This run uses the IHP SG13G2 PDK with a modified .lib file. The gates' delay, capacitance and power values were changed, so the results differ from those of the original IHP SG13G2. The other PDK files (.lef, .gds, wire RC) are unchanged.

[config.mk]
export PLATFORM = ihp-sg13g2
export DESIGN_NAME = beep_tone_player
export DESIGN_NICKNAME = d
export VERILOG_FILES = /design/src/rtl/beep_tone_player.sv
export SDC_FILE = /design/constraint.sdc
export NUM_CORES = 1
export LEC_CHECK = 0
export ABC_AREA = 1
export BUFFER_PORTS_ARGS = -buffer_cell sg13g2_buf_2
export CAP_MARGIN = 40
export CORE_UTILIZATION = 60
export CTS_CLUSTER_DIAMETER = 150
export DETAILED_ROUTE_END_ITERATION = 12
export LIB_FILES = /design/modified/sg13g2_stdcell_typ_1p20V_25C.lib
export PLACE_DENSITY = 0.89
export SYNTH_ARGS = -nofsm -noshare
export SYNTH_HDL_FRONTEND = slang
export SYNTH_SLANG_ARGS = --single-unit
export TNS_END_PERCENT = 30
[constraint.sdc]
create_clock -name sys_clk -period 4.9 [get_ports sys_clk]
set_input_delay 0 -clock sys_clk [delete_from_list [all_inputs] [get_ports sys_clk]]
set_output_delay 0 -clock sys_clk [all_outputs]
set_load 0.01 [all_outputs]
[src/rtl/beep_tone_player.sv]
// Debounced 4-key note decoder driving a PWM passive buzzer with run-time volume and octave.
// Define AUTO_PLAY_EN to add the play_start input and the built-in 8-note scale sequencer.
module beep_tone_player #(
  parameter int unsigned CLK_FREQ_HZ  = 50_000_000,
  parameter int unsigned CNT_W        = 18,
  parameter int unsigned DEBOUNCE_CYC = 1_000_000,
  parameter int unsigned GAP_CYC      = 500_000
`ifdef AUTO_PLAY_EN
  , parameter int unsigned NOTE_LEN_CYC = 12_500_000
`endif
) (
  input  logic       sys_clk,
  input  logic       rst_n,
  input  logic [3:0] key,
  input  logic [3:0] volume,
  input  logic [1:0] octave,
`ifdef AUTO_PLAY_EN
  input  logic       play_start,
`endif
  output logic       beep,
  output logic [3:0] led,
  output logic [2:0] note_idx,
  output logic       busy
);

  localparam int unsigned DB_W     = (DEBOUNCE_CYC > 1) ? $clog2(DEBOUNCE_CYC) : 1;
  localparam int unsigned GAP_W    = (GAP_CYC > 1) ? $clog2(GAP_CYC) : 1;
  localparam int unsigned GAP_LAST = (GAP_CYC > 0) ? GAP_CYC - 1 : 0;
  localparam int unsigned PRD_W    = CNT_W + 4;

  localparam logic [CNT_W-1:0] DIV_DO = CNT_W'(CLK_FREQ_HZ / 262);
  localparam logic [CNT_W-1:0] DIV_RE = CNT_W'(CLK_FREQ_HZ / 294);
  localparam logic [CNT_W-1:0] DIV_MI = CNT_W'(CLK_FREQ_HZ / 330);
  localparam logic [CNT_W-1:0] DIV_FA = CNT_W'(CLK_FREQ_HZ / 349);
  localparam logic [CNT_W-1:0] DIV_SO = CNT_W'(CLK_FREQ_HZ / 392);
  localparam logic [CNT_W-1:0] DIV_LA = CNT_W'(CLK_FREQ_HZ / 440);
  localparam logic [CNT_W-1:0] DIV_XI = CNT_W'(CLK_FREQ_HZ / 494);

  typedef enum logic [1:0] {S_IDLE, S_TONE, S_GAP} state_e;

  logic [3:0]        sync_q1, sync_q2;
  logic [DB_W-1:0]   db_cnt [4];
  logic [2:0]        key_note, note_req;
  state_e            state_q, state_d;
  logic [CNT_W-1:0]  cnt_q, cnt_d, per_q, per_d, thr_d;
  logic [GAP_W-1:0]  gap_q, gap_d;
  logic [2:0]        note_q, note_d;
  logic              per_end;

  // Period for a note/octave pair, clamped so the PWM counter always has two phases.
  function automatic logic [CNT_W-1:0] calc_per(input logic [2:0] n, input logic [1:0] o);
    logic [CNT_W-1:0] d, p;
    case (n)
      3'd2:    d = DIV_RE;
      3'd3:    d = DIV_MI;
      3'd4:    d = DIV_FA;
      3'd5:    d = DIV_SO;
      3'd6:    d = DIV_LA;
      3'd7:    d = DIV_XI;
      default: d = DIV_DO;
    endcase
    p = d >> o;
    return (p < CNT_W'(2)) ? CNT_W'(2) : p;
  endfunction

  // Key synchroniser and per-key stability counters; led holds the inverted debounced keys.
  always_ff @(posedge sys_clk or negedge rst_n) begin
    if (!rst_n) begin
      sync_q1 <= 4'hF;
      sync_q2 <= 4'hF;
      led     <= 4'h0;
      for (int i = 0; i < 4; i++) db_cnt[i] <= '0;
    end else begin
      sync_q1 <= key;
      sync_q2 <= sync_q1;
      for (int i = 0; i < 4; i++) begin
        if (sync_q2[i] == ~led[i]) begin
          db_cnt[i] <= '0;
        end else if (db_cnt[i] == DB_W'(DEBOUNCE_CYC - 1)) begin
          db_cnt[i] <= '0;
          led[i]    <= ~sync_q2[i];
        end else begin
          db_cnt[i] <= db_cnt[i] + DB_W'(1);
        end
      end
    end
  end

  always_comb begin
    key_note = 3'd0;
    case (~led)
      4'b0111: key_note = 3'd1;
      4'b1011: key_note = 3'd2;
      4'b1101: key_note = 3'd3;
      4'b1110: key_note = 3'd4;
      4'b0011: key_note = 3'd5;
      4'b0101: key_note = 3'd6;
      4'b0110: key_note = 3'd7;
      default: key_note = 3'd0;
    endcase
  end

`ifdef AUTO_PLAY_EN
  localparam int unsigned LEN_W = (NOTE_LEN_CYC > 1) ? $clog2(NOTE_LEN_CYC) : 1;

  logic             play_q, seq_on;
  logic [2:0]       seq_step;
  logic [LEN_W-1:0] seq_len;

  // Scale sequencer: 1..7 then 1 again; any debounced key press hands control back to the keys.
  always_ff @(posedge sys_clk or negedge rst_n) begin
    if (!rst_n) begin
      play_q   <= 1'b0;
      seq_on   <= 1'b0;
      seq_step <= 3'd0;
      seq_len  <= '0;
    end else begin
      play_q <= play_start;
      if (led != 4'h0) begin
        seq_on <= 1'b0;
      end else if (!seq_on && play_start && !play_q && state_q == S_IDLE) begin
        seq_on   <= 1'b1;
        seq_step <= 3'd0;
        seq_len  <= '0;
      end else if (seq_on) begin
        if (seq_len == LEN_W'(NOTE_LEN_CYC - 1)) begin
          seq_len <= '0;
          if (seq_step == 3'd7) seq_on <= 1'b0;
          else                  seq_step <= seq_step + 3'd1;
        end else begin
          seq_len <= seq_len + LEN_W'(1);
        end
      end
    end
  end

  assign note_req = !seq_on ? key_note : (seq_step == 3'd7) ? 3'd1 : seq_step + 3'd1;
`else
  assign note_req = key_note;
`endif

  assign per_end = (cnt_q == per_q - CNT_W'(1));

  always_ff @(posedge sys_clk or negedge rst_n) begin
    if (!rst_n) begin
      state_q  <= S_IDLE;
      cnt_q    <= '0;
      per_q    <= '0;
      gap_q    <= '0;
      note_q   <= 3'd0;
      beep     <= 1'b0;
      note_idx <= 3'd0;
      busy     <= 1'b0;
    end else begin
      state_q  <= state_d;
      cnt_q    <= cnt_d;
      per_q    <= per_d;
      gap_q    <= gap_d;
      note_q   <= note_d;
      beep     <= (state_d == S_TONE) && (cnt_d < thr_d);
      note_idx <= (state_d == S_TONE) ? note_d : 3'd0;
      busy     <= (state_d != S_IDLE);
    end
  end

  // Note/octave change only at a period boundary, so every started period runs to completion.
  always_comb begin
    state_d = state_q;
    cnt_d   = cnt_q;
    per_d   = per_q;
    gap_d   = gap_q;
    note_d  = note_q;
    case (state_q)
      S_IDLE: begin
        cnt_d = '0;
        if (note_req != 3'd0) begin
          note_d  = note_req;
          per_d   = calc_per(note_req, octave);
          state_d = S_TONE;
        end
      end
      S_TONE: begin
        if (!per_end) begin
          cnt_d = cnt_q + CNT_W'(1);
        end else begin
          cnt_d = '0;
          if (note_req == note_q) begin
            per_d = calc_per(note_q, octave);
          end else if (note_req == 3'd0) begin
            state_d = S_IDLE;
          end else if (GAP_CYC > 0) begin
            state_d = S_GAP;
            gap_d   = '0;
          end else begin
            note_d = note_req;
            per_d  = calc_per(note_req, octave);
          end
        end
      end
      S_GAP: begin
        if (gap_q == GAP_W'(GAP_LAST)) begin
          if (note_req != 3'd0) begin
            note_d  = note_req;
            per_d   = calc_per(note_req, octave);
            state_d = S_TONE;
          end else begin
            state_d = S_IDLE;
          end
        end else begin
          gap_d = gap_q + GAP_W'(1);
        end
      end
      default: state_d = S_IDLE;
    endcase
  end

  // High time follows the live volume; the product keeps 4 guard bits before the >>5.
  assign thr_d = CNT_W'((PRD_W'(per_d) * PRD_W'(volume)) >> 5);

endmodule
[ihp-sg13g2_excerpts/config.mk]
# Some lines of ihp-sg13g2/config.mk
# A value set with ?= is a default, which the design's own settings replace.
export DONT_USE_CELLS += \
sg13g2_lgcp_1 \
sg13g2_sighold \
sg13g2_slgcp_1 \
sg13g2_dfrbp_2
export IO_PLACER_V ?= Metal2
export IO_PLACER_H ?= Metal3
export MIN_ROUTING_LAYER    ?= Metal2
export MAX_ROUTING_LAYER    ?= Metal5
[ihp-sg13g2_excerpts/tech.lef]
# Some lines of ihp-sg13g2/lef/sg13g2_tech.lef
LAYER Metal2
  TYPE ROUTING ;
  DIRECTION VERTICAL ;
  PITCH 0.48 ;
  WIDTH 0.20 ;
END Metal2
LAYER Metal3
  TYPE ROUTING ;
  DIRECTION HORIZONTAL ;
  PITCH 0.42 ;
  WIDTH 0.20 ;
END Metal3
LAYER Metal4
  TYPE ROUTING ;
  DIRECTION VERTICAL ;
  PITCH 0.48 ;
  WIDTH 0.20 ;
END Metal4
LAYER Metal5
  TYPE ROUTING ;
  DIRECTION HORIZONTAL ;
  PITCH 0.42 ;
  WIDTH 0.20 ;
END Metal5
# Some lines of ihp-sg13g2/lef/sg13g2_stdcell.lef
SITE CoreSite
  CLASS CORE ;
  SIZE 0.48 BY 3.78 ;
END CoreSite
[ihp-sg13g2_excerpts/setRC.tcl]
# Some lines of ihp-sg13g2/setRC.tcl
# kohm/um and pF/um, for estimates until the routed wires are extracted.
set_layer_rc -layer Metal2 -resistance 2.53519E-03 -capacitance 1.69121E-04
set_layer_rc -layer Metal3 -resistance 1.54329E-03 -capacitance 1.82832E-04
set_layer_rc -layer Metal4 -resistance 6.31424E-04 -capacitance 1.66454E-04
set_layer_rc -layer Metal5 -resistance 6.84051E-04 -capacitance 8.57431E-05
set_wire_rc -signal -resistance 2.07259E-03 -capacitance 1.73072E-04
set_wire_rc -clock -resistance 2.48603E-03 -capacitance 1.44812E-04
[ihp-sg13g2_excerpts/modified/cells.lib]
/* modified .lib: these are not the original PDK's values */
/* An excerpt, not the whole library; the values are the modified ones that the flow read. It holds,
   for a selection of cell families, the type with the most instances after synthesis (run 1). Some
   cells of the worst setup path after synthesis (run 1) are included. Some of that path's arcs have
   their delay table, with only the index points near the path's slews and loads. The other tables
   are samples, cut to their first index points. Everything else is left out. */
/* /design/modified/sg13g2_stdcell_typ_1p20V_25C.lib (modified) */
library (sg13g2_stdcell_typ_1p20V_25C) {
  delay_model : table_lookup;
  capacitive_load_unit (1,pf);
  leakage_power_unit : "1pW";
  time_unit : "1ns";
  voltage_unit : "1V";
  nom_voltage : 1.2;
  power_lut_template (POWER_7x7ds1) {
    variable_1 : input_transition_time;
    variable_2 : total_output_net_capacitance;
  }
  lu_table_template (TIMING_DELAY_7x7ds1) {
    variable_1 : input_net_transition;
    variable_2 : total_output_net_capacitance;
  }
  power_lut_template (passive_POWER_7x1ds1) {
    variable_1 : input_transition_time;
  }
  cell (sg13g2_a21oi_1) {
    area : 9.072;
    cell_leakage_power : 120.201;
    pin (Y) {
      direction : "output";
      function : "!((A1*A2)+B1)";
      timing () {
        related_pin : "A1";
        timing_sense : negative_unate;
        timing_type : combinational;
        cell_rise (TIMING_DELAY_7x7ds1) {
          index_1 ("0.0186, 0.0966, 0.174");
          index_2 ("0.001, 0.0234, 0.039");
          values ( \
            "0.0248624, 0.0947126, 0.14243", \
            "0.0385033, 0.111916, 0.159858", \
            "0.0459704, 0.12638, 0.174932" \
          );
        }
      }
    }
    pin (A1) {
      direction : "input";
      capacitance : 0.00295364;
    }
    pin (A2) {
      direction : "input";
      capacitance : 0.0029885;
    }
    pin (B1) {
      direction : "input";
      capacitance : 0.00282072;
    }
  }
  cell (sg13g2_and2_1) {
    area : 9.072;
    cell_leakage_power : 116.969;
    pin (X) {
      direction : "output";
      function : "(A*B)";
      timing () {
        related_pin : "B";
        timing_sense : positive_unate;
        timing_type : combinational;
        cell_rise (TIMING_DELAY_7x7ds1) {
          index_1 ("0.0186, 0.0966, 0.174");
          index_2 ("0.001, 0.0234");
          values ( \
            "0.0687385, 0.135516", \
            "0.0987285, 0.166272", \
            "0.119174, 0.187879" \
          );
        }
      }
    }
    pin (A) {
      direction : "input";
      capacitance : 0.00221203;
    }
    pin (B) {
      direction : "input";
      capacitance : 0.00220642;
    }
  }
  cell (sg13g2_buf_1) {
    area : 7.2576;
    cell_leakage_power : 125.761;
    pin (X) {
      direction : "output";
      function : "A";
    }
    pin (A) {
      direction : "input";
      capacitance : 0.00215022;
    }
  }
  cell (sg13g2_buf_8) {
    area : 23.5872;
    pin (X) {
      direction : "output";
      function : "A";
      timing () {
        related_pin : "A";
        timing_sense : positive_unate;
        timing_type : combinational;
        cell_fall (TIMING_DELAY_7x7ds1) {
          index_1 ("0.0186, 0.0966");
          index_2 ("0.001, 0.1872");
          values ( \
            "0.0542151, 0.110582", \
            "0.0861703, 0.143578" \
          );
        }
      }
    }
    pin (A) {
      direction : "input";
      capacitance : 0.00813749;
    }
  }
  cell (sg13g2_dfrbpq_1) {
    area : 48.9888;
    cell_leakage_power : 500.306;
    pin (Q) {
      direction : "output";
      function : "IQ";
      timing () {
        related_pin : "CLK";
        timing_sense : non_unate;
        timing_type : rising_edge;
        cell_fall (TIMING_DELAY_7x7ds1) {
          index_1 ("0.0186, 0.0966");
          index_2 ("0.001, 0.0234");
          values ( \
            "0.0879424, 0.119197", \
            "0.10938, 0.140706" \
          );
        }
      }
    }
    pin (CLK) {
      direction : "input";
      capacitance : 0.00285277;
      internal_power () {
        rise_power (passive_POWER_7x1ds1) {
          index_1 ("0.0186, 0.0966");
          values ( \
            "0.00695948, 0.00671611" \
          );
        }
      }
    }
    pin (D) {
      direction : "input";
      capacitance : 0.00146221;
    }
    pin (RESET_B) {
      direction : "input";
      capacitance : 0.00523926;
    }
    ff (IQ,IQN) {
      clear : "RESET_B'";
      clocked_on : "CLK";
      next_state : "D";
    }
  }
  cell (sg13g2_inv_1) {
    area : 5.4432;
    cell_leakage_power : 39.062;
    pin (Y) {
      direction : "output";
      function : "!(A)";
      timing () {
        related_pin : "A";
        timing_sense : negative_unate;
        timing_type : combinational;
        cell_rise (TIMING_DELAY_7x7ds1) {
          index_1 ("0.0186, 0.0966, 0.174");
          index_2 ("0.001, 0.0234, 0.039");
          values ( \
            "0.0180969, 0.0747093, 0.112761", \
            "0.0350534, 0.112094, 0.151661", \
            "0.0435242, 0.141706, 0.185889" \
          );
        }
      }
      internal_power () {
        related_pin : "A";
        rise_power (POWER_7x7ds1) {
          index_1 ("0.0186, 0.0966");
          index_2 ("0.001, 0.0234");
          values ( \
            "0.00132098, 0.0016987", \
            "0.00132059, 0.00148844" \
          );
        }
      }
    }
    pin (A) {
      direction : "input";
      capacitance : 0.00341227;
    }
  }
  cell (sg13g2_mux2_1) {
    area : 18.144;
    cell_leakage_power : 187.218;
    pin (X) {
      direction : "output";
      function : "(!S*A0)+(S*A1)";
      timing () {
        related_pin : "A0";
        timing_sense : positive_unate;
        timing_type : combinational;
        cell_rise (TIMING_DELAY_7x7ds1) {
          index_1 ("0.0186, 0.0966, 0.174");
          index_2 ("0.001, 0.0234");
          values ( \
            "0.0692086, 0.131073", \
            "0.100319, 0.162475", \
            "0.121489, 0.184428" \
          );
        }
      }
    }
    pin (A0) {
      direction : "input";
      capacitance : 0.00322544;
    }
    pin (A1) {
      direction : "input";
      capacitance : 0.00334615;
    }
    pin (S) {
      direction : "input";
      capacitance : 0.00585836;
    }
  }
  cell (sg13g2_nand2_1) {
    area : 7.2576;
    cell_leakage_power : 52.8096;
    pin (Y) {
      direction : "output";
      function : "!(A*B)";
    }
    pin (A) {
      direction : "input";
      capacitance : 0.00294365;
    }
    pin (B) {
      direction : "input";
      capacitance : 0.00303768;
    }
  }
  cell (sg13g2_nand4_1) {
    area : 10.8864;
    pin (Y) {
      direction : "output";
      function : "!(A*B*C*D)";
      timing () {
        related_pin : "A";
        timing_sense : negative_unate;
        timing_type : combinational;
        cell_fall (TIMING_DELAY_7x7ds1) {
          index_1 ("0.0186, 0.0966, 0.174, 0.3294");
          index_2 ("0.001, 0.0234");
          values ( \
            "0.0508566, 0.210227", \
            "0.0741226, 0.239856", \
            "0.0905157, 0.269443", \
            "0.113978, 0.322913" \
          );
        }
      }
    }
    pin (A) {
      direction : "input";
      capacitance : 0.00292845;
    }
    pin (B) {
      direction : "input";
      capacitance : 0.00307055;
    }
    pin (C) {
      direction : "input";
      capacitance : 0.00308965;
    }
    pin (D) {
      direction : "input";
      capacitance : 0.00305933;
    }
  }
  cell (sg13g2_nor2_1) {
    area : 7.2576;
    cell_leakage_power : 54.7295;
    pin (Y) {
      direction : "output";
      function : "!(A+B)";
      internal_power () {
        related_pin : "B";
        rise_power (POWER_7x7ds1) {
          index_1 ("0.0186, 0.0966, 0.174");
          index_2 ("0.001, 0.0234, 0.039");
          values ( \
            "0.00111646, 0.00132528, 0.00132653", \
            "0.00107476, 0.00119868, 0.00121643", \
            "0.00115178, 0.00118762, 0.00119714" \
          );
        }
      }
    }
    pin (A) {
      direction : "input";
      capacitance : 0.00361841;
    }
    pin (B) {
      direction : "input";
      capacitance : 0.00347368;
    }
  }
  cell (sg13g2_nor2_2) {
    area : 10.8864;
    pin (Y) {
      direction : "output";
      function : "!(A+B)";
      timing () {
        related_pin : "A";
        timing_sense : negative_unate;
        timing_type : combinational;
        cell_rise (TIMING_DELAY_7x7ds1) {
          index_1 ("0.0186, 0.0966");
          index_2 ("0.001, 0.0234, 0.039");
          values ( \
            "0.0342733, 0.0923966, 0.131857", \
            "0.0545734, 0.119101, 0.159254" \
          );
        }
      }
    }
    pin (A) {
      direction : "input";
      capacitance : 0.00690595;
    }
    pin (B) {
      direction : "input";
      capacitance : 0.00666914;
    }
  }
  cell (sg13g2_o21ai_1) {
    area : 9.072;
    cell_leakage_power : 162.099;
    pin (Y) {
      direction : "output";
      function : "!((A1+A2)*B1)";
      timing () {
        related_pin : "A2";
        timing_sense : negative_unate;
        timing_type : combinational;
        cell_rise (TIMING_DELAY_7x7ds1) {
          index_1 ("0.0186, 0.0966, 0.174");
          index_2 ("0.001, 0.0234, 0.039");
          values ( \
            "0.0415235, 0.153618, 0.229853", \
            "0.0624072, 0.178914, 0.255398", \
            "0.0770648, 0.203624, 0.280419" \
          );
        }
      }
    }
    pin (A1) {
      direction : "input";
      capacitance : 0.00333783;
    }
    pin (A2) {
      direction : "input";
      capacitance : 0.00330719;
    }
    pin (B1) {
      direction : "input";
      capacitance : 0.00317753;
    }
  }
  cell (sg13g2_or2_1) {
    area : 9.072;
    cell_leakage_power : 68.937;
    pin (X) {
      direction : "output";
      function : "(A+B)";
      timing () {
        related_pin : "A";
        timing_sense : positive_unate;
        timing_type : combinational;
        cell_rise (TIMING_DELAY_7x7ds1) {
          index_1 ("0.0186, 0.0966, 0.174");
          index_2 ("0.001, 0.0234");
          values ( \
            "0.0360747, 0.0782982", \
            "0.0598595, 0.102418", \
            "0.0751981, 0.118313" \
          );
        }
      }
    }
    pin (A) {
      direction : "input";
      capacitance : 0.00241938;
    }
    pin (B) {
      direction : "input";
      capacitance : 0.00225118;
    }
  }
  cell (sg13g2_xnor2_1) {
    area : 14.5152;
    cell_leakage_power : 165.552;
    pin (Y) {
      direction : "output";
      function : "!(A^B)";
      timing () {
        related_pin : "B";
        timing_sense : non_unate;
        timing_type : combinational;
        cell_fall (TIMING_DELAY_7x7ds1) {
          index_1 ("0.0186, 0.0966");
          index_2 ("0.001, 0.0234");
          values ( \
            "0.0246144, 0.0808577", \
            "0.0398431, 0.102405" \
          );
        }
      }
    }
    pin (A) {
      direction : "input";
      capacitance : 0.00657749;
    }
    pin (B) {
      direction : "input";
      capacitance : 0.00595332;
    }
  }
}
Results with the modified .lib:
# Word level (Yosys, flattened, before mapping)
# Index checks and enable logic that the tools add are counted.
[word_totals]
reg_bits = 157
inputBits = 12
out_inout_bits = 9
elab_cells = 139
[classes]
add_sub_neg = 7
multipliers = 1
magnitude_cmp = 4
eq_ne = 37
n_shift = 3
muxes = 45
n_bitwise = 13
n_reduce_logical = 11
[ops]
columns = ["op", "count"]
rows = [
  ["2-to-1 mux 18 bit", 16],
  ["one-hot mux 18 bit (6 select lines)", 2],
  ["2-to-1 mux 20 bit", 8],
  ["adder 20 x 1 -> 20 bit (second input constant)", 4],
  ["== test 20 bit (second input constant)", 4],
  ["2-to-1 mux 19 bit", 4],
  ["< comparator 18 x 2 -> 1 bit (second input constant)", 3],
  ["one-hot mux 18 bit (3 select lines)", 1],
  [">> shifter 18 x 2 -> 18 bit", 3],
  ["one-hot mux 19 bit (2 select lines)", 1],
  ["one-hot mux 18 bit (2 select lines)", 1],
  ["== test 3 bit (second input constant)", 8],
  ["multiplier 18 x 4 -> 22 bit", 1],
  ["one-hot mux 3 bit (7 select lines)", 1],
  ["adder 19 x 1 -> 19 bit (second input constant)", 1],
  ["== test 19 bit (second input constant)", 1],
  ["adder 18 x 1 -> 18 bit (second input constant)", 1],
  ["== test 18 bit", 1],
  ["< comparator 18 x 17 -> 1 bit", 1],
  ["subtractor 18 x 1 -> 18 bit (second input constant)", 1],
  ["== test 3 x 2 -> 1 bit (second input constant)", 4],
  ["== test 4 x 3 -> 1 bit (second input constant)", 3],
  ["== test 4 bit (second input constant)", 3],
  ["NOT 1 bit", 12],
  ["other kinds (19)", 36],
]

# Longest topological paths before layout
# Gate-level depths: netlist (run 1).
[depth]
ltp_word = 17
depth_mapped = 47
mapped_depth_nobuf = 47

# Worst setup path before layout (run 1)
# No wires, ideal clock.
[synth_timing]
kind = "flip-flop to flip-flop"
from = "register per_q[1]"
to = "register beep"
setup_time_ps = 65
t_arrival_ps = 2850
required_time_ps = 4835
slack_ps = 1984
stages_incl_launch_ff = 36
synth_period_minus_slack_ps = 2916
path_cell_list = "dfrbpq_1 -> nor2_2 -> nand4_1 -> nor3_2 -> nand4_1 -> nor3_2 -> nand4_1 -> xor2_1 -> xnor2_1 -> nor2b_1 -> nand3_1 -> buf_8 -> inv_8 -> buf_16 -> o21ai_1 -> and2_1 -> buf_4 -> nor2_2 -> xor2_1 -> inv_1 -> o21ai_1 -> xor2_1 -> xor2_1 -> nor2_1 -> nor2_2 -> and2_1 -> a21oi_2 -> o21ai_1 -> a21oi_2 -> o21ai_1 -> nand2_1 -> a21oi_1 -> xnor2_1 -> a21oi_1 -> nand2_2 -> a21oi_2"
[synth_between]
elab_chain_cells = 7
elab_cells_between_ends = 16
[synth_rtl]
columns = ["element", "line_no", "rtl"]
rows = [
  ["from (decl)", "45", "logic [CNT_W-1:0] cnt_q, cnt_d, per_q, per_d, thr_d;"],
  ["from (signal assigned)", "157", "per_q <= per_d;"],
  ["subtractor 18 x 1 -> 18 bit", "142", "assign per_end = (cnt_q == per_q - CNT_W'(1));"],
  ["== test 18 bit", "142", ""],
  ["2-to-1 mux 18 bit", "183", "if (!per_end) begin"],
  ["one-hot mux 18 bit (3 select lines)", "173", "case (state_q)"],
  ["multiplier 18 x 4 -> 22 bit", "218", "assign thr_d = CNT_W'((PRD_W'(per_d) * PRD_W'(volume)) >> 5);"],
  ["< comparator 18 x 17 -> 1 bit", "160", "beep <= (state_d == S_TONE) && (cnt_d < thr_d);"],
  ["logical AND 1 bit (*)", "160", ""],
  ["to (signal assigned)", "160", ""],
  ["to (decl)", "20", "output logic beep,"],
]
# Every way passes the cells marked *; elsewhere a longest branch is shown, timed or not.
# A chain may end at the register's enable or synchronous reset.

# Worst setup path after layout (run 1)
# Same ends and word-level chain as after synthesis.

# The excerpt's cells in the synthesized netlist (run 1)
[synth_cells_by_type]
columns = ["cell", "count", "area_um2"]
rows = [
  ["inv_1", 297, 1616.6],
  ["nor2_1", 274, 1988.6],
  ["a21oi_1", 171, 1551.3],
  ["nand2_1", 171, 1241.0],
  ["dfrbpq_1", 157, 7691.2],
  ["xnor2_1", 97, 1408.0],
  ["o21ai_1", 77, 698.5],
  ["buf_1", 39, 283.0],
  ["and2_1", 22, 199.6],
  ["nor2_2", 16, 174.2],
  ["nand4_1", 12, 130.6],
  ["or2_1", 4, 36.3],
  ["mux2_1", 3, 54.4],
  ["buf_8", 1, 23.6],
  ["types not in the excerpt (22)", 292, 3355.0],
  ["total", 1633, 20452.1],
]

# Slew, load and delay along the worst setup path after synthesis (run 1)
# No wires, ideal clock.
[synth_launch]
kind = "flip-flop to flip-flop"
launch_clock_arrival_ns = 0.0000
[synth_arcs]
columns = ["cell", "arc", "edge_in_out", "input_slew_ns", "load_pF", "arc_delay_ns", "t_out_ns"]
rows = [
  ["dfrbpq_1", "CLK -> Q", "rise -> fall", 0.0000, 0.0195, 0.1086, 0.1086],
  ["nor2_2", "B -> Y", "fall -> rise", 0.0384, 0.0178, 0.0784, 0.1870],
  ["nand4_1", "A -> Y", "rise -> fall", 0.0807, 0.0157, 0.1775, 0.3645],
  ["nor3_2", "C -> Y", "fall -> rise", 0.1848, 0.0149, 0.1354, 0.4999],
  ["nand4_1", "A -> Y", "rise -> fall", 0.1294, 0.0157, 0.1938, 0.6937],
  ["nor3_2", "C -> Y", "fall -> rise", 0.1895, 0.0147, 0.1356, 0.8293],
  ["nand4_1", "A -> Y", "rise -> fall", 0.1292, 0.0124, 0.1683, 0.9976],
  ["xor2_1", "B -> X", "fall -> rise", 0.1604, 0.0126, 0.0979, 1.0954],
  ["xnor2_1", "B -> Y", "rise -> rise", 0.0781, 0.0057, 0.0631, 1.1586],
  ["nor2b_1", "B_N -> Y", "rise -> rise", 0.0504, 0.0030, 0.0845, 1.2431],
  ["nand3_1", "A -> Y", "rise -> fall", 0.0402, 0.0080, 0.0842, 1.3272],
  ["buf_8", "A -> X", "fall -> fall", 0.0930, 0.0586, 0.1025, 1.4297],
  ["[12 not listed]", "-", "-", "-", "-", "-", "-"],
  ["nor2_2", "A -> Y", "fall -> rise", 0.0386, 0.0121, 0.0691, 2.2109],
  ["and2_1", "B -> X", "rise -> rise", 0.0613, 0.0060, 0.1003, 2.3112],
  ["a21oi_2", "A2 -> Y", "rise -> fall", 0.0386, 0.0090, 0.0347, 2.3459],
  ["o21ai_1", "A2 -> Y", "fall -> rise", 0.0272, 0.0118, 0.0978, 2.4437],
  ["a21oi_2", "A1 -> Y", "rise -> fall", 0.1076, 0.0090, 0.0457, 2.4894],
  ["o21ai_1", "A2 -> Y", "fall -> rise", 0.0319, 0.0119, 0.0999, 2.5894],
  ["nand2_1", "A -> Y", "rise -> fall", 0.1086, 0.0030, 0.0580, 2.6474],
  ["a21oi_1", "A1 -> Y", "fall -> rise", 0.0412, 0.0060, 0.0446, 2.6920],
  ["xnor2_1", "B -> Y", "rise -> fall", 0.0416, 0.0064, 0.0430, 2.7350],
  ["a21oi_1", "A1 -> Y", "fall -> rise", 0.0360, 0.0061, 0.0439, 2.7789],
  ["nand2_2", "B -> Y", "rise -> fall", 0.0412, 0.0058, 0.0456, 2.8244],
  ["a21oi_2", "A1 -> Y", "fall -> rise", 0.0342, 0.0014, 0.0260, 2.8504],
]
[synth_capture]
t_arrival_ns = 2.8504
required_time_ns = 4.8346
slack_ns = 1.9842

Results with the modified .lib:
==> results of run 1 <==
-- timing repair --
| item | in CTS | in global routing |
|---|---|---|
| setup buffers | 0 | 0 |
| resized for setup | 0 | 0 |
| hold endpoints to repair | 7 | 0 |
| hold buffers | 5 | 0 |
-- synthesized netlist by cell type --
| cell | instances | share of area [%] |
|---|---|---|
| sg13g2_inv_8 | 2 | 0.18 |
| sg13g2_buf_8 | 1 | 0.12 |
| sg13g2_xnor2_1 | 97 | 6.9 |
| sg13g2_a21oi_1 | 171 | 7.6 |
| sg13g2_nor2b_1 | 32 | 1.4 |
| sg13g2_nand2b_1 | 12 | 0.53 |
| sg13g2_inv_1 | 297 | 7.9 |
| sg13g2_nor2_1 | 274 | 9.7 |
| sg13g2_nand3_1 | 18 | 0.80 |
| sg13g2_nand2_1 | 171 | 6.1 |
| sg13g2_a221oi_1 | 7 | 0.50 |
| sg13g2_buf_1 | 39 | 1.4 |
| sg13g2_and2_1 | 22 | 0.98 |
| sg13g2_or2_1 | 4 | 0.18 |
| sg13g2_a21o_1 | 13 | 0.81 |
| sg13g2_and3_1 | 4 | 0.25 |
| sg13g2_nand4_1 | 12 | 0.64 |
| sg13g2_nand2b_2 | 2 | 0.14 |
| sg13g2_inv_2 | 5 | 0.18 |
| sg13g2_buf_2 | 5 | 0.22 |
| sg13g2_a21oi_2 | 16 | 1.1 |
| sg13g2_dfrbpq_1 | 157 | 38 |
| sg13g2_buf_16 | 1 | 0.22 |
| sg13g2_nor3_2 | 2 | 0.16 |
| sg13g2_nand3b_1 | 3 | 0.19 |
| sg13g2_mux2_1 | 3 | 0.27 |
| sg13g2_nor3_1 | 51 | 2.3 |
| sg13g2_nand2_2 | 6 | 0.32 |
| sg13g2_nor4_1 | 10 | 0.53 |
| sg13g2_nor2_2 | 16 | 0.85 |
| sg13g2_or3_1 | 1 | 0.062 |
| sg13g2_buf_4 | 6 | 0.43 |
| sg13g2_nor4_2 | 1 | 0.11 |
| sg13g2_a22oi_1 | 43 | 2.3 |
| sg13g2_xor2_1 | 52 | 3.7 |
| sg13g2_o21ai_1 | 77 | 3.4 |
-- metal layers --
layer | track usage [%] | up-vias | part of all wire [%]
Metal5 | 0 | - | 0.097
Metal1 | - | 5433 | -
Metal2 | 27.0 | 4765 | 53
Metal4 | 0.255 | 7 | 6.5
Metal3 | 14.6 | 471 | 41
-- worst reg2reg max path, delay by kind of cell, from the launching register on --
kind	cells	stage delay, ns
AOI/OAI and AO/OA	12	0.83
xor gates and xnor gates	7	0.60
buffers and inverters	3	0.33
DFF	1	0.12
and+or+nand+nor	13	1.89
-- power breakdown --
part           internal (mW)  switching (mW)
clock                  0.532           0.425
combinational         0.0683           0.156
sequential              1.10         0.00810
total                   1.70           0.589
-- sequential cells by signal, summed over array words and instances, names as in the netlist --
signal and count:
beep 1, busy 1, cnt_q 18, db_cnt 80, gap_q 19, led 4, note_idx 3, note_q 3
per_q 18, state_q 2, sync_q1 4, sync_q2 4
-- worst paths after layout --
kind                                 startpoint              endpoint  slack (ns)  cells after the start
max in group asynchronous                 rst_n   cnt_q[17]$_DFF_PN0_        3.80                      7
max                          per_q[1]$_DFF_PN0_        beep$_DFF_PN0_        1.07                     35
min reg2reg                sync_q1[3]$_DFF_PN1_  sync_q2[3]$_DFF_PN1_        0.10                      0
min in group asynchronous                 rst_n  sync_q1[1]$_DFF_PN1_        0.20                      2
max reg2reg                  per_q[1]$_DFF_PN0_        beep$_DFF_PN0_        1.07                     35
min                                   octave[1]    per_q[1]$_DFF_PN0_        0.04                      5
-- layout by cell type (no fill, tap or decap), types with 18 or more instances in the layout --
cell type / count
sg13g2_nand2_1: 171
sg13g2_o21ai_1: 77
sg13g2_buf_2: 20
sg13g2_nor3_1: 51
sg13g2_inv_1: 300
sg13g2_nor2b_1: 32
sg13g2_nor2_1: 274
sg13g2_nand3_1: 18
sg13g2_a21oi_1: 171
sg13g2_a22oi_1: 43
sg13g2_xor2_1: 52
sg13g2_xnor2_1: 97
sg13g2_buf_1: 62
sg13g2_dfrbpq_1: 157
sg13g2_and2_1: 22
sg13g2_buf_8: 33
-- metrics by stage --
step / util, % / total power, mW / std cells / cell area [sq um] / hold slack [ns]
after floorplan: - / 1.28 / 1633 / 20500 / 0.0339
after global placement: 61.6 / 1.33 / 1663 / 20600 / 0.0840
after detailed placement: 61.6 / 1.33 / 1663 / 20600 / 0.0832
after CTS: 66.4 / 2.29 / 1720 / 22200 / 0.0228
after global routing: 66.4 / 2.39 / 1720 / 22200 / 0.0487
final: 66.4 / 2.29 / 1720 / 22200 / 0.0441
-- cell type report --
cell class | count | area, sq um | share of cell area (%)
Clock buffer | 49 | 1500 | 6.77
Clock inverter | 3 | 16.3 | 0.0735
Inverter | 304 | 1690 | 7.61
Multi-Input combinational cell | 1120 | 10600 | 47.7
Sequential cell | 157 | 7690 | 34.6
Timing Repair Buffer | 87 | 713 | 3.21
-- cells by family after synthesis --
| family | count (synthesis) | synth area share [%] |
|---|---|---|
| flops | 157 | 37.6 |
| simple gates | 641 | 25.2 |
| xor+xnor | 149 | 10.6 |
| mux | 3 | 0.266 |
| buf+inv | 356 | 10.6 |
| compound gates | 327 | 15.7 |
==> impl_results.html, run 1 <==
<table>
<tr><th>Metric</th><th>Value</th></tr>
<tr><th colspan="2">Logic synthesis</th></tr>
<tr><td>Sequential cell area fraction in the yosys report</td><td>37.6%</td></tr>
<tr><td>Post-synth design cell area</td><td>20500 sq um</td></tr>
<tr><td>Synthesized area divided by synthesized cell count</td><td>12.5 sq um</td></tr>
<tr><td>Post-synthesis sequential element count</td><td>157</td></tr>
<tr><td>Number of warnings issued by yosys</td><td>1</td></tr>
<tr><td>Count of mapped cells out of synthesis</td><td>1633</td></tr>
<tr><td>Distinct cell type count of the synthesized netlist</td><td>36</td></tr>
<tr><td>Number of nets in the synthesized netlist</td><td>1645</td></tr>
<tr><th colspan="2">STA</th></tr>
<tr><td>Endpoints failing setup</td><td>0</td></tr>
<tr><td>Final Hold Violating Endpoints</td><td>0</td></tr>
<tr><td>Clock period minus final worst setup slack</td><td>3.83 ns</td></tr>
<tr><td>Remaining max-slew budget at the tightest pin</td><td>85.5%</td></tr>
<tr><td>Worst Max-Slew Pin Slew</td><td>0.363 ns</td></tr>
<tr><td>Unrepaired setup endpoints after global routing</td><td>false</td></tr>
<tr><td>Max-fanout violation count</td><td>1</td></tr>
<tr><td>Final WS setup</td><td>1.07 ns</td></tr>
<tr><td>Slew Viols, Final</td><td>0</td></tr>
<tr><td>Top achievable clock speed</td><td>0.261 GHz</td></tr>
<tr><td>Total negative setup slack</td><td>0 ns</td></tr>
<tr><td>Portion of the clock cycle consumed by the worst path in the final layout</td><td>78.1%</td></tr>
<tr><td>Worst clock skew</td><td>0.00580 ns</td></tr>
<tr><th colspan="2">Routing</th></tr>
<tr><td>Post-route Metal2 wirelength</td><td>19000 microns</td></tr>
<tr><td>Average wire length per cell after detail routing</td><td>20.9 microns</td></tr>
<tr><td>DRC violation count after routing</td><td>0</td></tr>
<tr><td>Number of nets still failing antenna checks after routing</td><td>0</td></tr>
<tr><td>Number of vias per cell</td><td>6.21</td></tr>
<tr><td>Length of routed Metal3 wiring</td><td>14700 microns</td></tr>
<tr><td>Routed wire length</td><td>36000 microns</td></tr>
<tr><td>Initial DRC Count</td><td>738</td></tr>
<tr><td>Metal4 Wirelength</td><td>2350 microns</td></tr>
<tr><td>Vias after detailed routing</td><td>10700</td></tr>
<tr><td>DR pass1 iterations</td><td>5</td></tr>
<tr><th colspan="2">CTS</th></tr>
<tr><td>Number of H-tree levels</td><td>5</td></tr>
<tr><td>TritonCTS clock tree</td><td>done</td></tr>
<tr><td>Clock Tree Buf Depth</td><td>3</td></tr>
<tr><td>Worst-Skew Late Latency</td><td>0.30 ns</td></tr>
<tr><td>Clock transition at the registers of the reported paths</td><td>0.02 ns</td></tr>
<tr><td>Num CTS Buffers</td><td>49</td></tr>
<tr><td>Clock tree root buffer cell</td><td>sg13g2_buf_8</td></tr>
<tr><td>Num Clock Sinks</td><td>157</td></tr>
<tr><th colspan="2">Place</th></tr>
<tr><td>Number of buffers inserted by port buffering</td><td>20</td></tr>
<tr><td>Post-detail-place hpwl</td><td>26800 microns</td></tr>
<tr><td>Pre-CTS setup slack</td><td>1.20 ns</td></tr>
<tr><td>Routability Congestion</td><td>0.526</td></tr>
<tr><th colspan="2">Die</th></tr>
<tr><td>Number of rows in the core area</td><td>48</td></tr>
<tr><td>Y dimension of the die</td><td>220 microns</td></tr>
<tr><td>Top-Level Pins</td><td>21</td></tr>
<tr><td>Tap cell count</td><td>0</td></tr>
<tr><td>Area of the core region</td><td>33400 sq um</td></tr>
<tr><td>Starting density of the core</td><td>61.2%</td></tr>
<tr><td>Total Die Area</td><td>48200 sq um</td></tr>
<tr><td>Die width</td><td>220 microns</td></tr>
<tr><th colspan="2">Critical path</th></tr>
<tr><td>Element type at the critical path end</td><td>flip-flop</td></tr>
<tr><td>Most common cell on crit path</td><td>sg13g2_a21oi_2</td></tr>
<tr><td>Critical path class</td><td>reg -&gt; reg</td></tr>
<tr><td>Slowest stage cell, crit path</td><td>sg13g2_nand4_1</td></tr>
<tr><td>Number of buffer and inverter stages on the critical path</td><td>3</td></tr>
<tr><td>Critical-path maximum fanout</td><td>8</td></tr>
<tr><td>Startpoint kind of the worst setup timing path</td><td>flip-flop</td></tr>
<tr><td>Cell family contributing the most delay on the critical path</td><td>simple AND/OR/NAND/NOR gates</td></tr>
<tr><td>Critical path required time</td><td>5.14 ns</td></tr>
<tr><td>Worst path max stage delay</td><td>0.26 ns</td></tr>
<tr><td>Signal arrival time at the worst endpoint</td><td>4.07 ns</td></tr>
<tr><th colspan="2">Global routing</th></tr>
<tr><td>Total routing usage reported by global routing</td><td>10.1%</td></tr>
<tr><td>Via count of the first global-routing pass</td><td>10100</td></tr>
<tr><td>First-pass GRT wire length</td><td>59900 microns</td></tr>
<tr><td>Maximum number of pins on one net before global-route repair</td><td>17</td></tr>
<tr><td>Overflow left after global routing</td><td>0</td></tr>
<tr><td>Antenna violations before repair</td><td>0</td></tr>
<tr><th colspan="2">Outcome</th></tr>
<tr><td>Result of the run</td><td>complete, but fails checks</td></tr>
<tr><td>Violations in the final reports</td><td>fanout limit</td></tr>
<tr><th colspan="2">Layout</th></tr>
<tr><td>Number of filler cells placed in the layout</td><td>1613</td></tr>
<tr><td>Nets</td><td>1731</td></tr>
<tr><td>Diodes inserted</td><td>0</td></tr>
<tr><td>Area growth, synth to finish</td><td>8.55%</td></tr>
<tr><td>Ratio of cells with drive above 1 in the final layout</td><td>6.92%</td></tr>
<tr><th colspan="2">Flow run</th></tr>
<tr><td>Number of violations of the max-capacitance limit</td><td>0</td></tr>
<tr><th colspan="2">Pwr</th></tr>
<tr><td>Largest vdd supply drop</td><td>5830 uV</td></tr>
<tr><td>Leakage power total</td><td>615 nW</td></tr>
<tr><td>Total power per unit cell area</td><td>103 nW/um^2</td></tr>
<tr><th colspan="2">Min path</th></tr>
<tr><td>Worst hold-check path type</td><td>in -&gt; reg</td></tr>
</table>
No activity file was read; power rests on OpenSTA's default activity.
==> run 2, diff against run 1 <==
--- a/config.mk
+++ b/config.mk
@@ -8,7 +8,7 @@
 export ABC_AREA = 1
 export BUFFER_PORTS_ARGS = -buffer_cell sg13g2_buf_2
 export CAP_MARGIN = 40
-export CORE_UTILIZATION = 60
+export CORE_UTILIZATION = 58
 export CTS_CLUSTER_DIAMETER = 150
 export DETAILED_ROUTE_END_ITERATION = 12
 export LIB_FILES = /design/modified/sg13g2_stdcell_typ_1p20V_25C.lib
==> constraint.sdc (replaced) <==
create_clock -name sys_clk -period 3.2 [get_ports sys_clk]
set_input_delay 0 -clock sys_clk [delete_from_list [all_inputs] [get_ports sys_clk]]
set_output_delay 0 -clock sys_clk [all_outputs]
set_load 0.01 [all_outputs]
Results with the modified .lib:
==> impl_results.html, run 2 (synthesis gave the netlist of run 1 again) <==
<table>
<tr><th>Metric</th><th>Value</th></tr>
<tr><th colspan="2">Critical path</th></tr>
<tr><td>Signal arrival time at the worst endpoint</td><td>3.41 ns (-0.66 ns)</td></tr>
<tr><td>Critical path class</td><td>reg -&gt; reg</td></tr>
<tr><td>Most common cell on crit path</td><td>sg13g2_a21oi_2</td></tr>
<tr><td>Number of buffer and inverter stages on the critical path</td><td>6 (+3)</td></tr>
<tr><td>Critical path required time</td><td>3.44 ns (-1.70 ns)</td></tr>
<tr><td>Critical-path maximum fanout</td><td>8 (unchanged)</td></tr>
<tr><td>Startpoint kind of the worst setup timing path</td><td>flip-flop</td></tr>
<tr><td>Cell family contributing the most delay on the critical path</td><td>simple AND/OR/NAND/NOR gates</td></tr>
<tr><td>Slowest stage cell, crit path</td><td>sg13g2_o21ai_1</td></tr>
<tr><td>Element type at the critical path end</td><td>flip-flop</td></tr>
<tr><td>Worst path max stage delay</td><td>0.12 ns (-0.14 ns)</td></tr>
<tr><th colspan="2">STA</th></tr>
<tr><td>Final Hold Violating Endpoints</td><td>0 (unchanged)</td></tr>
<tr><td>Portion of the clock cycle consumed by the worst path in the final layout</td><td>99.2% (+21 points)</td></tr>
<tr><td>Unrepaired setup endpoints after global routing</td><td>true</td></tr>
<tr><td>Worst Max-Slew Pin Slew</td><td>0.344 ns (-0.0186 ns)</td></tr>
<tr><td>Remaining max-slew budget at the tightest pin</td><td>86.3% (+0.74 points)</td></tr>
<tr><td>Total negative setup slack</td><td>0 ns (unchanged)</td></tr>
<tr><td>Final Hold Slack</td><td>0.0392 ns (-0.00488 ns)</td></tr>
<tr><td>Endpoints failing setup</td><td>0 (unchanged)</td></tr>
<tr><td>Clock period minus final worst setup slack</td><td>3.18 ns (-0.653 ns)</td></tr>
<tr><td>Top achievable clock speed</td><td>0.315 GHz (+21%)</td></tr>
<tr><td>Max-fanout violation count</td><td>1 (unchanged)</td></tr>
<tr><td>Final WS setup</td><td>0.0247 ns (-1.05 ns)</td></tr>
<tr><td>Slew Viols, Final</td><td>0 (unchanged)</td></tr>
<tr><td>Worst clock skew</td><td>0.00636 ns (+0.000558 ns)</td></tr>
<tr><th colspan="2">Layout</th></tr>
<tr><td>Leading registers by flop count</td><td>db_cnt: 80 flops, gap_q: 19 flops</td></tr>
<tr><td>Leading cell types in the layout, fill and taps excluded</td><td>sg13g2_inv_1 (296), sg13g2_nor2_1 (261), sg13g2_nand2_1 (167)</td></tr>
<tr><td>Max reg flops</td><td>80 (unchanged)</td></tr>
<tr><td>Ratio of cells with drive above 1 in the final layout</td><td>9.70% (+2.8 points)</td></tr>
<tr><td>Design area</td><td>22800 sq um (+2.8%)</td></tr>
<tr><td>Diodes inserted</td><td>0 (unchanged)</td></tr>
<tr><td>Nets</td><td>1784 (+3.1%)</td></tr>
<tr><td>Finished Core Util</td><td>65.8% (-0.57 points)</td></tr>
<tr><td>Area growth, synth to finish</td><td>11.6%</td></tr>
<tr><td>Final Non-Filler Cells</td><td>1773 (+3.1%)</td></tr>
<tr><td>Leading cell type in the layout, fill and taps excluded</td><td>sg13g2_inv_1</td></tr>
<tr><td>Number of filler cells placed in the layout</td><td>1659 (+2.9%)</td></tr>
<tr><td>Most flops, register</td><td>db_cnt</td></tr>
<tr><th colspan="2">Routing</th></tr>
<tr><td>Average wire length per cell after detail routing</td><td>21.1 microns (+0.95%)</td></tr>
<tr><td>DR pass1 iterations</td><td>5 (unchanged)</td></tr>
<tr><td>Post-route Metal2 wirelength</td><td>19800 microns (+4.4%)</td></tr>
<tr><td>Number of vias per cell</td><td>6.13 (-1.3%)</td></tr>
<tr><td>Length of routed Metal3 wiring</td><td>14800 microns (+0.69%)</td></tr>
<tr><td>Routed wire length</td><td>37500 microns (+4.1%)</td></tr>
<tr><td>Number of nets still failing antenna checks after routing</td><td>0 (unchanged)</td></tr>
<tr><td>Initial DRC Count</td><td>789 (+6.9%)</td></tr>
<tr><td>Metal4 Wirelength</td><td>2830 microns (+21%)</td></tr>
<tr><td>DRC violation count after routing</td><td>0 (unchanged)</td></tr>
<tr><td>Vias after detailed routing</td><td>10900 (+1.7%)</td></tr>
<tr><th colspan="2">CTS</th></tr>
<tr><td>Clock transition at the registers of the reported paths</td><td>0.02 ns (about the same)</td></tr>
<tr><td>Num Clock Sinks</td><td>157 (unchanged)</td></tr>
<tr><td>Worst-Skew Late Latency</td><td>0.31 ns (about the same)</td></tr>
<tr><td>TritonCTS clock tree</td><td>done</td></tr>
<tr><td>Number of H-tree levels</td><td>5 (unchanged)</td></tr>
<tr><td>Clock tree root buffer cell</td><td>sg13g2_buf_8</td></tr>
<tr><td>Num CTS Buffers</td><td>49 (unchanged)</td></tr>
<tr><td>Clock Tree Buf Depth</td><td>3 (unchanged)</td></tr>
<tr><th colspan="2">Global routing</th></tr>
<tr><td>Maximum number of pins on one net before global-route repair</td><td>17 (unchanged)</td></tr>
<tr><td>First-pass GRT wire length</td><td>60400 microns (+0.89%)</td></tr>
<tr><td>Via count of the first global-routing pass</td><td>10200 (+1.2%)</td></tr>
<tr><td>Overflow left after global routing</td><td>0 (unchanged)</td></tr>
<tr><td>Antenna violations before repair</td><td>0 (unchanged)</td></tr>
<tr><td>Total routing usage reported by global routing</td><td>9.91% (-0.22 points)</td></tr>
<tr><th colspan="2">Outcome</th></tr>
<tr><td>Result of the run</td><td>complete, but fails checks</td></tr>
<tr><td>Violations in the final reports</td><td>fanout limit</td></tr>
<tr><th colspan="2">Die</th></tr>
<tr><td>Die width</td><td>223 microns (+1.4%)</td></tr>
<tr><td>Y dimension of the die</td><td>223 microns (+1.4%)</td></tr>
<tr><td>Tap cell count</td><td>0 (unchanged)</td></tr>
<tr><td>Top-Level Pins</td><td>21 (unchanged)</td></tr>
<tr><td>Area of the core region</td><td>34700 sq um (+3.7%)</td></tr>
<tr><td>Number of rows in the core area</td><td>49 (+2.1%)</td></tr>
<tr><td>Starting density of the core</td><td>59.0% (-2.2 points)</td></tr>
<tr><td>Total Die Area</td><td>49600 sq um (+2.9%)</td></tr>
<tr><th colspan="2">Pwr</th></tr>
<tr><td>Sum of internal, switching and leakage power</td><td>3.53 mW (+54%)</td></tr>
<tr><td>Largest vdd supply drop</td><td>11800 uV (+100%)</td></tr>
<tr><td>Total power per unit cell area</td><td>155 nW/um^2 (+50%)</td></tr>
<tr><td>Leakage power total</td><td>653 nW (+6.2%)</td></tr>
<tr><th colspan="2">Place</th></tr>
<tr><td>Post-placement cell count</td><td>1673 (+0.60%)</td></tr>
<tr><td>Pre-CTS setup slack</td><td>-0.0407 ns (-1.24 ns)</td></tr>
<tr><td>Post-detail-place hpwl</td><td>27300 microns (+2.1%)</td></tr>
<tr><td>Routability Congestion</td><td>0.502 (-4.7%)</td></tr>
<tr><td>Standard cell area after detailed placement</td><td>20700 sq um (+0.38%)</td></tr>
<tr><td>Number of buffers inserted by port buffering</td><td>20 (unchanged)</td></tr>
<tr><th colspan="2">Flow run</th></tr>
<tr><td>Number of violations of the max-capacitance limit</td><td>0 (unchanged)</td></tr>
<tr><th colspan="2">Min path</th></tr>
<tr><td>Worst hold-check path type</td><td>in -&gt; reg</td></tr>
</table>
[run 2: cell types whose count changed in the layout (fill, tap and decap cells not counted), moves of 6 or more]
cell and delta:
sg13g2_buf_1 +42, sg13g2_nor2_1 -13, sg13g2_nor2_2 +13, sg13g2_and2_1 -9, sg13g2_and2_2 +9, sg13g2_a21oi_1 -6, sg13g2_a21oi_2 +6, sg13g2_buf_2 +6
[run 2: power breakdown]
group	internal, mW	switching, mW
registers	1.69	0.0137
clock network	0.815	0.653
logic	0.112	0.249
total	2.61	0.915
[run 2: final timing paths]
| path | slack [ns] | cells after the start | endpoint | start |
|---|---|---|---|---|
| setup reg to reg | 0.02 | 40 | beep$_DFF_PN0_ | per_q[0]$_DFF_PN0_ |
| setup / recovery | 0.02 | 40 | beep$_DFF_PN0_ | per_q[0]$_DFF_PN0_ |
| hold / removal | 0.04 | 6 | per_q[4]$_DFF_PN0_ | octave[1] |
| max in group asynchronous | 2.04 | 7 | db_cnt[5]$_DFF_PN0_ | rst_n |
| hold reg to reg | 0.10 | 0 | sync_q2[2]$_DFF_PN1_ | sync_q1[2]$_DFF_PN1_ |
| min in group asynchronous | 0.20 | 2 | gap_q[8]$_DFFE_PN0P_ | rst_n |
[run 2: routing by layer]
layer	track usage (%)	share of wire [%]	vias up
Metal1	-	-	5543
Metal2	25.7	53	4844
Metal3	14.8	39	460
Metal4	0.293	7.6	14
Metal5	0	0.19	-
[run 2: layout make-up]
class | instances | area [sq um] | share of cell area (%)
flip-flops and latches | 157 | 7690 | 33.7
multi-input cells | 1120 | 10700 | 47.0
clock buffers | 49 | 1500 | 6.59
clock inverters | 3 | 16.3 | 0.0716
inverters | 304 | 1700 | 7.47
repair buffers | 140 | 1180 | 5.19
[run 2: timing repair]
item / CTS / global route
gates resized for setup: 1 / 53
endpoints found under the setup margin: 1 / 1
pin swaps: 5 / 45
hold buffers: 5 / 0
setup buffers: 3 / 40
hold endpoints to repair: 9 / 0
[run 2: worst reg2reg max path, delay by kind of cell (launching register included)]
kind                   cells  stage delay, ns
AO/OA/AOI/OAI             14            0.81
XOR/XNOR                   8            0.67
buffers and inverters      6            0.53
flip-flops                 1            0.11
AND/OR/NAND/NOR           12            0.99
==> run 3, diff against run 2 <==
--- a/config.mk
+++ b/config.mk
@@ -10,6 +10,7 @@
 export CAP_MARGIN = 40
 export CORE_UTILIZATION = 58
 export CTS_CLUSTER_DIAMETER = 150
+export CTS_CLUSTER_SIZE = 8
 export DETAILED_ROUTE_END_ITERATION = 12
 export LIB_FILES = /design/modified/sg13g2_stdcell_typ_1p20V_25C.lib
 export PLACE_DENSITY = 0.89
==> constraint.sdc (replaced) <==
create_clock -name sys_clk -period 3.2 [get_ports sys_clk]
set_input_delay 0.48 -clock sys_clk [delete_from_list [all_inputs] [get_ports sys_clk]]
set_output_delay 0.48 -clock sys_clk [all_outputs]
set_load 0.01 [all_outputs]
Results with the modified .lib:
==> impl_results.html, run 3 (synthesis gave the netlist of run 1 again) <==
<table>
<tr><th>Metric</th><th>Value</th></tr>
<tr><th colspan="2">CTS</th></tr>
<tr><td>Clock Tree Buf Depth</td><td>3 (unchanged)</td></tr>
<tr><td>Clock transition at the registers of the reported paths</td><td>0.02 ns (about the same)</td></tr>
<tr><td>Number of H-tree levels</td><td>5 (unchanged)</td></tr>
<tr><td>Num CTS Buffers</td><td>49 (unchanged)</td></tr>
<tr><td>Clock tree root buffer cell</td><td>sg13g2_buf_8</td></tr>
<tr><td>Quantity of hold-fixing buffers added after cts</td><td>0 (-5)</td></tr>
<tr><td>Num Clock Sinks</td><td>157 (unchanged)</td></tr>
<tr><td>TritonCTS clock tree</td><td>done</td></tr>
<tr><td>Worst-Skew Late Latency</td><td>0.31 ns (about the same)</td></tr>
<tr><th colspan="2">Global routing</th></tr>
<tr><td>Overflow left after global routing</td><td>0 (unchanged)</td></tr>
<tr><td>Total routing usage reported by global routing</td><td>9.85% (-0.055 points)</td></tr>
<tr><td>Maximum number of pins on one net before global-route repair</td><td>17 (unchanged)</td></tr>
<tr><td>Via count of the first global-routing pass</td><td>10200 (-0.67%)</td></tr>
<tr><td>Antenna violations before repair</td><td>0 (unchanged)</td></tr>
<tr><td>First-pass GRT wire length</td><td>59800 microns (-0.98%)</td></tr>
<tr><th colspan="2">Routing</th></tr>
<tr><td>Routed wire length</td><td>38200 microns (+1.8%)</td></tr>
<tr><td>Number of vias per cell</td><td>6.22 (+1.6%)</td></tr>
<tr><td>Metal4 Wirelength</td><td>2770 microns (-2.3%)</td></tr>
<tr><td>Initial DRC Count</td><td>784 (-0.63%)</td></tr>
<tr><td>DRC violation count after routing</td><td>0 (unchanged)</td></tr>
<tr><td>Average wire length per cell after detail routing</td><td>21.5 microns (+1.6%)</td></tr>
<tr><td>Number of nets still failing antenna checks after routing</td><td>0 (unchanged)</td></tr>
<tr><td>Vias after detailed routing</td><td>11100 (+1.8%)</td></tr>
<tr><td>DR pass1 iterations</td><td>4 (-1)</td></tr>
<tr><td>Length of routed Metal3 wiring</td><td>14900 microns (+0.68%)</td></tr>
<tr><td>Post-route Metal2 wirelength</td><td>20400 microns (+3.0%)</td></tr>
<tr><th colspan="2">Place</th></tr>
<tr><td>Standard cell area after detailed placement</td><td>20700 sq um (about the same)</td></tr>
<tr><td>Routability Congestion</td><td>0.510 (+1.8%)</td></tr>
<tr><td>Post-detail-place hpwl</td><td>27500 microns (+0.67%)</td></tr>
<tr><td>Number of buffers inserted by port buffering</td><td>20 (unchanged)</td></tr>
<tr><th colspan="2">Pwr</th></tr>
<tr><td>Largest vdd supply drop</td><td>6870 uV (-42%)</td></tr>
<tr><td>Leakage power total</td><td>657 nW (+0.63%)</td></tr>
<tr><td>Sum of internal, switching and leakage power</td><td>3.54 mW (+0.16%)</td></tr>
<tr><td>Total power per unit cell area</td><td>155 nW/um^2 (+0.33%)</td></tr>
<tr><th colspan="2">Critical path</th></tr>
<tr><td>Slowest stage cell, crit path</td><td>sg13g2_o21ai_1</td></tr>
<tr><td>Critical-path maximum fanout</td><td>8 (unchanged)</td></tr>
<tr><td>Worst path max stage delay</td><td>0.12 ns (about the same)</td></tr>
<tr><td>Startpoint kind of the worst setup timing path</td><td>flip-flop</td></tr>
<tr><td>Cell family contributing the most delay on the critical path</td><td>simple AND/OR/NAND/NOR gates</td></tr>
<tr><td>Number of buffer and inverter stages on the critical path</td><td>6 (unchanged)</td></tr>
<tr><td>Element type at the critical path end</td><td>flip-flop</td></tr>
<tr><td>Most common cell on crit path</td><td>sg13g2_a21oi_2</td></tr>
<tr><td>Critical path class</td><td>reg -&gt; reg</td></tr>
<tr><td>Critical path required time</td><td>3.44 ns (about the same)</td></tr>
<tr><td>Signal arrival time at the worst endpoint</td><td>3.40 ns (about the same)</td></tr>
<tr><th colspan="2">STA</th></tr>
<tr><td>Clock period minus final worst setup slack</td><td>3.16 ns (-0.0200 ns)</td></tr>
<tr><td>Slew Viols, Final</td><td>0 (unchanged)</td></tr>
<tr><td>Final Hold Slack</td><td>0.107 ns (+0.0678 ns)</td></tr>
<tr><td>Remaining max-slew budget at the tightest pin</td><td>87.0% (+0.73 points)</td></tr>
<tr><td>Final Hold Violating Endpoints</td><td>0 (unchanged)</td></tr>
<tr><td>Endpoints failing setup</td><td>0 (unchanged)</td></tr>
<tr><td>Top achievable clock speed</td><td>0.317 GHz (+0.63%)</td></tr>
<tr><td>Worst clock skew</td><td>0.0143 ns (+0.00795 ns)</td></tr>
<tr><td>Worst Max-Slew Pin Slew</td><td>0.326 ns (-0.0183 ns)</td></tr>
<tr><td>Portion of the clock cycle consumed by the worst path in the final layout</td><td>98.6% (-0.63 points)</td></tr>
<tr><td>Max-fanout violation count</td><td>1 (unchanged)</td></tr>
<tr><td>Unrepaired setup endpoints after global routing</td><td>true</td></tr>
<tr><th colspan="2">Layout</th></tr>
<tr><td>Finished Core Util</td><td>65.7% (-0.11 points)</td></tr>
<tr><td>Area growth, synth to finish</td><td>11.4%</td></tr>
<tr><td>Leading cell type in the layout, fill and taps excluded</td><td>sg13g2_inv_1</td></tr>
<tr><td>Number of filler cells placed in the layout</td><td>1642 (-1.0%)</td></tr>
<tr><td>Diodes inserted</td><td>0 (unchanged)</td></tr>
<tr><td>Most flops, register</td><td>db_cnt</td></tr>
<tr><td>Leading cell types in the layout, fill and taps excluded</td><td>sg13g2_inv_1 (298), sg13g2_nor2_1 (266), sg13g2_nand2_1 (168)</td></tr>
<tr><td>Max reg flops</td><td>80 (unchanged)</td></tr>
<tr><td>Nets</td><td>1788 (+0.22%)</td></tr>
<tr><td>Leading registers by flop count</td><td>db_cnt: 80 flops, gap_q: 19 flops</td></tr>
<tr><td>Ratio of cells with drive above 1 in the final layout</td><td>9.45% (-0.25 points)</td></tr>
<tr><td>Design area</td><td>22800 sq um (-0.17%)</td></tr>
<tr><th colspan="2">Die</th></tr>
<tr><td>Tap cell count</td><td>0 (unchanged)</td></tr>
<tr><td>Total Die Area</td><td>49600 sq um (unchanged)</td></tr>
<tr><td>Die width</td><td>223 microns (unchanged)</td></tr>
<tr><td>Y dimension of the die</td><td>223 microns (unchanged)</td></tr>
<tr><td>Number of rows in the core area</td><td>49 (unchanged)</td></tr>
<tr><td>Area of the core region</td><td>34700 sq um (unchanged)</td></tr>
<tr><td>Top-Level Pins</td><td>21 (unchanged)</td></tr>
<tr><td>Starting density of the core</td><td>59.0% (unchanged)</td></tr>
<tr><th colspan="2">Outcome</th></tr>
<tr><td>Result of the run</td><td>complete, but fails checks</td></tr>
<tr><td>Violations in the final reports</td><td>fanout limit</td></tr>
<tr><th colspan="2">Min path</th></tr>
<tr><td>Worst hold-check path type</td><td>reg -&gt; reg</td></tr>
<tr><th colspan="2">Flow run</th></tr>
<tr><td>Number of violations of the max-capacitance limit</td><td>0 (unchanged)</td></tr>
</table>
-- run 3: cell count changes in the layout (fill, tap and decap cells not counted), sizes merged --
cell / delta
buf: +9
dlygate4sd3: -5
-- run 3: power breakdown --
group	total [mW]	internal, mW	switching (mW)
Clock	1.46	0.815	0.647
Sequential	1.70	1.69	0.0133
Combinational	0.372	0.113	0.258
Total	3.54	2.62	0.919
-- run 3: area by class of cell --
class	count	area (sq um)	area share [%]
Multi-Input combinational cell	1120	10700	47.0
Sequential cell	157	7700	33.8
Inverter	304	1700	7.45
Clock buffer	49	1500	6.60
Timing Repair Buffer	144	1170	5.14
Clock inverter	3	16.3	0.0717
-- run 3: final timing paths --
check                                           from                     to  slack, ns  depth (start not counted)
worst max-delay path              per_q[3]$_DFF_PN0_         beep$_DFF_PN0_       0.04                         42
min in group asynchronous                      rst_n  gap_q[14]$_DFFE_PN0P_       0.35                          1
worst max register to register    per_q[3]$_DFF_PN0_         beep$_DFF_PN0_       0.04                         42
worst min register to register  sync_q1[3]$_DFF_PN1_   sync_q2[3]$_DFF_PN1_       0.11                          0
max in group asynchronous                      rst_n   db_cnt[70]$_DFF_PN0_       2.01                          5
worst min-delay path            sync_q1[3]$_DFF_PN1_   sync_q2[3]$_DFF_PN1_       0.11                          0
-- run 3: stage by stage --
step / setup slack (ns) / cells / setup TNS [ns]
floorplan: 0.284 / 1633 / 0
global placement: 0.0913 / 1673 / 0
detailed placement: -0.0645 / 1673 / -0.0645
CTS: 0.00711 / 1730 / 0
global route: -0.102 / 1777 / -0.102
finish: 0.0447 / 1777 / 0
-- run 3: what timing repair did --
action | in CTS | in global routing
setup buffers | 5 | 48
pin swaps | 11 | 46
gates resized for setup | 8 | 40
endpoints found under the setup margin | 1 | 1
-- run 3: metal layers --
layer / global-route usage, % / vias up / part of all wire (%)
Metal3: 14.2 / 536 / 39
Metal5: 0.0924 / - / 0.30
Metal1: - / 5563 / -
Metal2: 25.8 / 4945 / 54
Metal4: 0.585 / 15 / 7.3
